`config.mk`:
```
export PLATFORM = ihp-sg13g2
export DESIGN_NAME = apb_uart_tx_scheduler_flat
export DESIGN_NICKNAME = d
export VERILOG_FILES = /design/src/rtl/uart_pkg.sv /design/src/rtl/apb_uart_tx_scheduler_if.sv /design/src/rtl/rr_arbiter.sv /design/src/rtl/apb_uart_tx_scheduler.sv /design/src/flat_wrapper.sv
export SDC_FILE = /design/constraint.sdc
export NUM_CORES = 1
export LEC_CHECK = 0
export BUFFER_PORTS_ARGS = -buffer_cell sg13g2_buf_1
export CAP_MARGIN = 20
export CORE_ASPECT_RATIO = 0.9
export CORE_MARGIN = 25
export CORE_UTILIZATION = 50
export CTS_BUF_LIST = sg13g2_buf_16
export DETAILED_ROUTE_END_ITERATION = 12
export PLACE_DENSITY = 0.91
export SLEW_MARGIN = 20
export SYNTH_ARGS = -nofsm -noshare
export SYNTH_HDL_FRONTEND = slang
export SYNTH_SLANG_ARGS = --single-unit
```
`constraint.sdc`:
```
create_clock -name PCLK -period 1.94 [get_ports PCLK]
set_input_delay 0.194 -clock PCLK [delete_from_list [all_inputs] [get_ports PCLK]]
set_output_delay 0.194 -clock PCLK [all_outputs]
set_load 0.02 [all_outputs]
```
`src/rtl/uart_pkg.sv`:
```
// rtl/uart_pkg.sv - shared APB/UART constants and scheduler state type
package uart_pkg;

   localparam int APB_ADDR_W = 12;
   localparam int APB_DATA_W = 8;
   localparam logic [APB_ADDR_W-1:0] TX_ADDR_DEFAULT = 12'h104;

   typedef enum logic [1:0] {
      IDLE   = 2'd0,
      SETUP  = 2'd1,
      ACCESS = 2'd2
   } state_t;

endpackage

```
`src/rtl/apb_uart_tx_scheduler_if.sv`:
```
// rtl/apb_uart_tx_scheduler_if.sv - requester handshakes and APB write port of the TX scheduler
interface apb_uart_tx_scheduler_if
   import uart_pkg::*;
#(
   parameter int NUM_REQ = 4
);
   logic [NUM_REQ-1:0]            req_valid;
   logic [NUM_REQ*APB_DATA_W-1:0] req_data;
   logic [NUM_REQ-1:0]            req_ready;
   logic                          PSEL;
   logic                          PENABLE;
   logic                          PWRITE;
   logic [APB_ADDR_W-1:0]         PADDR;
   logic [APB_DATA_W-1:0]         PWDATA;
   logic                          PREADY;

   modport master (
      input  req_valid, req_data, PREADY,
      output req_ready, PSEL, PENABLE, PWRITE, PADDR, PWDATA
   );

   modport slave (
      output req_valid, req_data, PREADY,
      input  req_ready, PSEL, PENABLE, PWRITE, PADDR, PWDATA
   );
endinterface

```
`src/rtl/rr_arbiter.sv`:
```
// rtl/rr_arbiter.sv - combinational round-robin winner search starting at ptr
module rr_arbiter #(
   parameter int NUM_REQ = 4,
   parameter int IDX_W   = $clog2(NUM_REQ)
) (
   input  logic [NUM_REQ-1:0] req,
   input  logic [IDX_W-1:0]   ptr,
   output logic [NUM_REQ-1:0] gnt,
   output logic [IDX_W-1:0]   gnt_idx,
   output logic               any
);

   always_comb begin
      int j;
      logic [IDX_W-1:0] jj;
      gnt     = '0;
      gnt_idx = '0;
      any     = 1'b0;
      j       = 0;
      jj      = '0;
      for (int k = 0; k < NUM_REQ; k++) begin
         // scan ptr, ptr+1, ... with wrap so the first hit is the fairest candidate
         j = int'(ptr) + k;
         if (j >= NUM_REQ) j = j - NUM_REQ;
         jj = IDX_W'(j);
         if (!any && req[jj]) begin
            any     = 1'b1;
            gnt[jj] = 1'b1;
            gnt_idx = jj;
         end
      end
   end

endmodule

```
`src/rtl/apb_uart_tx_scheduler.sv`:
```
// rtl/apb_uart_tx_scheduler.sv - round-robin byte scheduler issuing APB writes to the UART TX register
module apb_uart_tx_scheduler
   import uart_pkg::*;
#(
   parameter int                    NUM_REQ = 4,
   parameter logic [APB_ADDR_W-1:0] TX_ADDR = TX_ADDR_DEFAULT,
   parameter int                    TIMEOUT = 1024,
   parameter int                    IDX_W   = $clog2(NUM_REQ)
) (
   input  logic                     PCLK,
   input  logic                     PRESETn,
   input  logic                     enable,
   apb_uart_tx_scheduler_if.master  bus,
   output logic                     busy,
   output logic [IDX_W-1:0]         grant_id,
   output logic                     timeout_err
);

   localparam int CNT_W = $clog2(TIMEOUT);

   state_t                 state_q, state_d;
   logic [APB_DATA_W-1:0]  data_q;
   logic [IDX_W-1:0]       ptr_q;
   logic [CNT_W-1:0]       cnt_q;
   logic [NUM_REQ-1:0]     arb_gnt;
   logic [IDX_W-1:0]       arb_idx;
   logic                   arb_any;
   logic                   grant;

   rr_arbiter #(
      .NUM_REQ (NUM_REQ),
      .IDX_W   (IDX_W)
   ) u_arb (
      .req     (bus.req_valid),
      .ptr     (ptr_q),
      .gnt     (arb_gnt),
      .gnt_idx (arb_idx),
      .any     (arb_any)
   );

   always_comb begin
      state_d     = state_q;
      grant       = 1'b0;
      timeout_err = 1'b0;
      case (state_q)
         IDLE: begin
            if (enable && arb_any) begin
               grant   = 1'b1;
               state_d = SETUP;
            end
         end
         SETUP: state_d = ACCESS;
         ACCESS: begin
            // PREADY takes priority over an expiring timeout
            if (bus.PREADY) begin
               state_d = IDLE;
            end else if (cnt_q == CNT_W'(TIMEOUT - 1)) begin
               timeout_err = 1'b1;
               state_d     = IDLE;
            end
         end
         default: state_d = IDLE;
      endcase
   end

   always_ff @(posedge PCLK or negedge PRESETn) begin
      if (!PRESETn) begin
         state_q  <= IDLE;
         data_q   <= '0;
         grant_id <= '0;
         ptr_q    <= '0;
         cnt_q    <= '0;
      end else begin
         state_q <= state_d;
         if (grant) begin
            data_q   <= bus.req_data[arb_idx*APB_DATA_W +: APB_DATA_W];
            grant_id <= arb_idx;
            ptr_q    <= (arb_idx == IDX_W'(NUM_REQ - 1)) ? '0 : arb_idx + 1'b1;
         end
         if (state_q == SETUP) begin
            cnt_q <= '0;
         end else if (state_q == ACCESS && !bus.PREADY) begin
            cnt_q <= cnt_q + 1'b1;
         end
      end
   end

   // ready is gated by reset so an asserted PRESETn-low never shows a stray accept
   assign bus.req_ready = (grant && PRESETn) ? arb_gnt : '0;
   assign busy          = (state_q != IDLE);
   assign bus.PSEL      = busy;
   assign bus.PENABLE   = (state_q == ACCESS);
   assign bus.PWRITE    = busy;
   assign bus.PADDR     = busy ? TX_ADDR : '0;
   assign bus.PWDATA    = busy ? data_q : '0;

endmodule

```
`src/flat_wrapper.sv`:
```
// flat-port wrapper written by rule: the top's interface ports become plain ports
module apb_uart_tx_scheduler_flat import uart_pkg::*;
#(
   parameter int                    NUM_REQ = 4,
   parameter logic [APB_ADDR_W-1:0] TX_ADDR = TX_ADDR_DEFAULT,
   parameter int                    TIMEOUT = 1024,
   parameter int                    IDX_W   = $clog2(NUM_REQ)
)
  (PCLK, PRESETn, enable, busy, grant_id, timeout_err, bus_req_valid, bus_req_data, bus_PREADY, bus_req_ready, bus_PSEL, bus_PENABLE, bus_PWRITE, bus_PADDR, bus_PWDATA);
  apb_uart_tx_scheduler_if #(.NUM_REQ(NUM_REQ)) bus_i ();
  input  logic PCLK;
  input  logic PRESETn;
  input  logic enable;
  output logic busy;
  output logic [IDX_W-1:0] grant_id;
  output logic timeout_err;
  input wire logic [$bits(bus_i.req_valid)-1:0] bus_req_valid;
  input wire logic [$bits(bus_i.req_data)-1:0] bus_req_data;
  input wire logic [$bits(bus_i.PREADY)-1:0] bus_PREADY;
  output wire logic [$bits(bus_i.req_ready)-1:0] bus_req_ready;
  output wire logic [$bits(bus_i.PSEL)-1:0] bus_PSEL;
  output wire logic [$bits(bus_i.PENABLE)-1:0] bus_PENABLE;
  output wire logic [$bits(bus_i.PWRITE)-1:0] bus_PWRITE;
  output wire logic [$bits(bus_i.PADDR)-1:0] bus_PADDR;
  output wire logic [$bits(bus_i.PWDATA)-1:0] bus_PWDATA;
  assign bus_i.req_valid = bus_req_valid;
  assign bus_i.req_data = bus_req_data;
  assign bus_i.PREADY = bus_PREADY;
  assign bus_req_ready = bus_i.req_ready;
  assign bus_PSEL = bus_i.PSEL;
  assign bus_PENABLE = bus_i.PENABLE;
  assign bus_PWRITE = bus_i.PWRITE;
  assign bus_PADDR = bus_i.PADDR;
  assign bus_PWDATA = bus_i.PWDATA;
  apb_uart_tx_scheduler #(.NUM_REQ(NUM_REQ), .TX_ADDR(TX_ADDR), .TIMEOUT(TIMEOUT), .IDX_W(IDX_W)) u_core (.PCLK(PCLK), .PRESETn(PRESETn), .enable(enable), .bus(bus_i), .busy(busy), .grant_id(grant_id), .timeout_err(timeout_err));
endmodule
```
* Word level (Yosys, flattened, before mapping) *
Cells that the tools add are included.

cells by class
  reduce and logical (&&, ||, !) cells = 18
  order comparisons = 12
  multiplexer cells = 47
  bitwise logic cells = 3
  add/subtract/negate cells = 9
  shift-type cells = 1
  equality and inequality tests = 6

operator list
  cell                   number
  $shiftx 32x6->8        1
  $mux 2                 12
  $mux 10                2
  $mux 4                 5
  $mux 1                 17
  $lt 2x3->1 const B     4
  $or 4x4->4             3
  $add 10x1->10 const B  1
  $eq 10x10->1 const B   1
  $logic_and 1x1->1      10
  $ge 3x3->1 const B     3
  $mux 9                 1
  $bmux 1 s2             4
  $demux 1 s2            4
  $ge 2x1->1 const B     4
  $mux 8                 1
  $sub 2x1->2 const B    4
  $add 2x2->3 const B    2
  $pmux 2 s3             1
  $eq 2x2->1 const B     2
  $logic_not 1->1        4
  $reduce_bool 2->1      2
  $add 2x1->3 const B    1
  $ge 2x3->1 const B     1
  other kinds (6)        6

word-level totals
  output and inout port bits = 31
  logic and storage cells = 101
  register bits = 24
  input port bits = 40

* Longest topological paths before layout *
  depth after elaboration = 19
  gate-level depth with buffers = 6
  gate-level depth less buffers = 6

* Modules after synthesis *
From an unflattened synthesis, not the netlist that was laid out.

unflattened totals
  cell total of the unflattened synthesis = 173
  area total of the unflattened synthesis = 2910.2 um2

modules (own cells, without submodules)
  module                 area an instance (um2)  sequential area each (um2)  times used  cells each
  apb_uart_tx_scheduler  2592.7                  1175.7                      1           138
  rr_arbiter             317.5                   0.0                         1           35

* Worst setup path after synthesis *
No wires, ideal clock.

  path kind = reg-to-output
  start point = register u_core.state_q[0]
  end point = output bus_req_ready[0]
  setup slack = 0.758 ns
  data arrival time = 0.988 ns
  path buffers = 1
  cell stages (with the launch flop) = 6
  data required time = 1.746 ns
  path through = dfrbpq_1 nor2_2 nand3_1 inv_4 buf_8 and4_1

on the way
  cells in the longest elaborated chain, start to end = 4

ends and longest elaborated chain
  element                 RTL line                     RTL
  from (decl)             apb_uart_tx_scheduler.sv:21  state_t state_q, state_d;
  from (signal assigned)  apb_uart_tx_scheduler.sv:74  state_q <= state_d;
  $logic_not 2->1         apb_uart_tx_scheduler.sv:45  case (state_q)
  $mux 1                  apb_uart_tx_scheduler.sv:45
  $logic_and 1x1->1       apb_uart_tx_scheduler.sv:89  assign bus.req_ready = (grant && PRESETn) ? arb_gnt : '0;
  $mux 4                  apb_uart_tx_scheduler.sv:89
  to (decl)               flat_wrapper.sv:20           output wire logic [$bits(bus_i.req_ready)-1:0] bus_req_ready;

No other way between the ends.

* Worst setup path in the final report *
  start point = register u_core.ptr_q[1]
  end point = output bus_req_ready[3]

on the way
  cells in the longest elaborated chain, start to end = 19
  elaborated cells between the ends (all ways) = 65
  classes of those cells = add/sub: 7; order compare: 12; mux: 31; bitwise: 3; reduce/logical: 12

ends and longest elaborated chain
  element                                                               RTL line                     RTL
  from (decl)                                                           apb_uart_tx_scheduler.sv:23  logic [IDX_W-1:0] ptr_q;
  from (signal assigned)                                                apb_uart_tx_scheduler.sv:78  ptr_q <= (arb_idx == IDX_W'(NUM_REQ - 1)) ? '0 : arb_idx + 1'b1;
  parallel branches: the longest is 18 deep, another holds $add 2x1->3  --
  $mux 4 *                                                              apb_uart_tx_scheduler.sv:89

Every way passes the cells marked *. The select of a mux whose other input is x is not followed.

==> run metrics <==
Area Overhead vs Synth 23.9%; CP Class flop to primary output; core area 5260 um2; GP Congestion 0.589; largest net degree at the start of global routing 9; H-tree depth 2; Req. time, crit path 1750 ps; Ports 71; reg2reg path depth 6; internal power 1.64 mW; postcts setup bufs 0; Clk network pwr share 22.7%; Die X 128 um; setup TNS 0 ps; layout cell share with drive strength beyond 1 3.95%; arrival time at the worst endpoint 1370 ps; synthesized cell area 2740 um2; Seq pwr share 42.5%; wire per inst 25.6 um; Clock Latency Late Sink 130 ps; crit path launch type flop; Finished Layout Cells 228; initial antenna violation count 0; area of the multi-input gates 1330 um2; placed cell areas 3170 um2; Global Route Usage Sum 5.43%; Placed Cells 223; clock tree sinks 24; routed wl Metal4 70 um; total die area 15400 um2; post-synthesis cell type count 30; DRC viols 0; Metal2 Wirelength 2950 um; DR iter-0 viols 79; vias per cell 5.67; drt first pass iters 4; final instance area 3390 um2; Synth Register Bits 24; total inserted antenna cells 0; Final Hold Fails 0; overall via count from detail_route 1293; DP Worst Slack 508 ps; sw frac 27.0%; CTS Hold Bufs 0; post-layout power 2.25 mW; f_max 640 MHz; max-slew violations 0; Comb pwr share 34.8%; clk root buf buf_16; post-CTS sizing 0; clock skew 1.64 ps; Final setup viols 0; synthesized instance count 161; actual slew at the worst max-slew pin 315 ps; Final Util 64.5%; crit end category primary output; Sequential cell area 1180 um2; Reg clk slew, reported paths 20 ps; vias in the first global route 1397; post-route ant nets 0; slowest stage delay, CP 250 ps; RSZ-0062 raised after global routing no; Tmin final 1560 ps; grt ovf 0; Hold Worst Slack 308 ps; Initial Utilization 52.1%; pwr/cell area 664 nW/um2; most common cell after layout, fill and taps aside buf_1; first-pass GRT wire length 8990 um; post-DP HPWL 5080 um; syn avg cell area 17.0 um2; FILL cells 259; status completed; # port buffers 60; max_slew headroom 87.4%; cells along the critical path inv_1 -> nand3_1 -> a22oi_1 -> buf_2 -> and4_1 -> buf_1; max-fanout violation count 0; hold depth 1; row cnt 18; Ys Warns 1; Num CTS Buffers 5; Nets 270; CTS tree built; Metal3 WL 2820 um; commonest non-fill, non-tap cells in the layout buf_1 (70), dfrbpq_1 (24), nor2_1 (15); Routed WL 5840 um; switching pwr 0.609 mW; max_cap viols 0; sequential cell area fraction in the yosys report 42.9%; period utilization 80.5%; Setup WS post-layout 378 ps; worst-path maximum fanout 8; leakage power 138 nW; Die Y 120 um; slowest CP cell buf_2; min-delay worst type flop to flop; n_taps 0; worst-case clock buffer depth 2; peak supply drop 5.19 mV
## Yosys cell counts, drive strengths merged
master,instances,area share (%)
o21ai,6,2.0
nor2b,10,3.3
tielo,1,0.27
nor3,5,1.7
nand4,3,1.2
and2,1,0.33
nor2,16,4.4
mux4,8,11
inv,12,2.6
nand2b,5,1.7
and3,1,0.46
nand3,5,1.7
or2,2,0.66
a22oi,3,1.2
xnor2,2,1.1
nand3b,1,0.46
a21o,2,0.93
dfrbpq,24,43
and4,2,1.1
mux2,9,6.0
buf,18,5.6
nor4,4,2.0
xor2,5,2.7
nand2,7,1.9
a21oi,9,3.0
## kinds of logic after synthesis
family                 Yosys count  share of synthesized area [%]
other                            1                          0.265
XOR/XNOR                         7                           3.71
AO/OA/AOI/OAI                   20                           7.09
buffers and inverters           30                           8.22
AND/OR/NAND/NOR                 62                           20.7
flip-flops                      24                           42.9
multiplexers                    17                           17.1
## area by class of cell
cell class,count,area share (%)
Multi-Input combinational cell,106,39.2
Sequential cell,24,34.7
Timing Repair Buffer,71,15.2
Clock buffer,5,6.68
Tie cell,10,2.14
Inverter,12,2.09
## metal layers
layer	GRT usage, %	part of all wire, %
Metal2	12.8	50
Metal4	0.123	1.2
Metal5	0	0.086
Metal3	9.24	48
## registers in the layout, summed over array words and instances (netlist names)
register,flops
u_core.cnt_q,10
u_core.data_q,8
u_core.grant_id,2
u_core.ptr_q,2
u_core.state_q,2
## critical path: cells and delay by family (launching register included)
kind,cells,cell delay (ps)
and+or+nand+nor,2,300
AOI/OAI and AO/OA,1,200
buffers and inverters,3,510
DFF,1,230
## worst paths after layout
| check | from | to | slack, ps |
|---|---|---|---|
| worst max-delay path | u_core.ptr_q[1]$_DFFE_PN0P_ | bus_req_ready[3] | 380 |
| worst min-delay path | u_core.grant_id[0]$_DFFE_PN0P_ | u_core.grant_id[0]$_DFFE_PN0P_ | 310 |
| worst max register to register | u_core.ptr_q[1]$_DFFE_PN0P_ | u_core.data_q[0]$_DFFE_PN0P_ | 520 |
| worst min register to register | u_core.grant_id[0]$_DFFE_PN0P_ | u_core.grant_id[0]$_DFFE_PN0P_ | 310 |
| max in group asynchronous | PRESETn | u_core.data_q[5]$_DFFE_PN0P_ | 1170 |
| min in group asynchronous | PRESETn | u_core.state_q[1]$_DFFE_PN0P_ | 360 |
## power groups by stage
stage / clock network [mW] / registers [mW] / logic [mW]
2_1_floorplan: 0 / 0.953 / 0.615
3_3_place_gp: 0 / 0.961 / 0.777
3_5_place_dp: 0 / 0.963 / 0.793
4_1_cts: 0.520 / 0.959 / 0.794
5_1_grt: 0.539 / 0.975 / 0.856
6_report: 0.512 / 0.958 / 0.785
(Power assumes the default switching activity.)
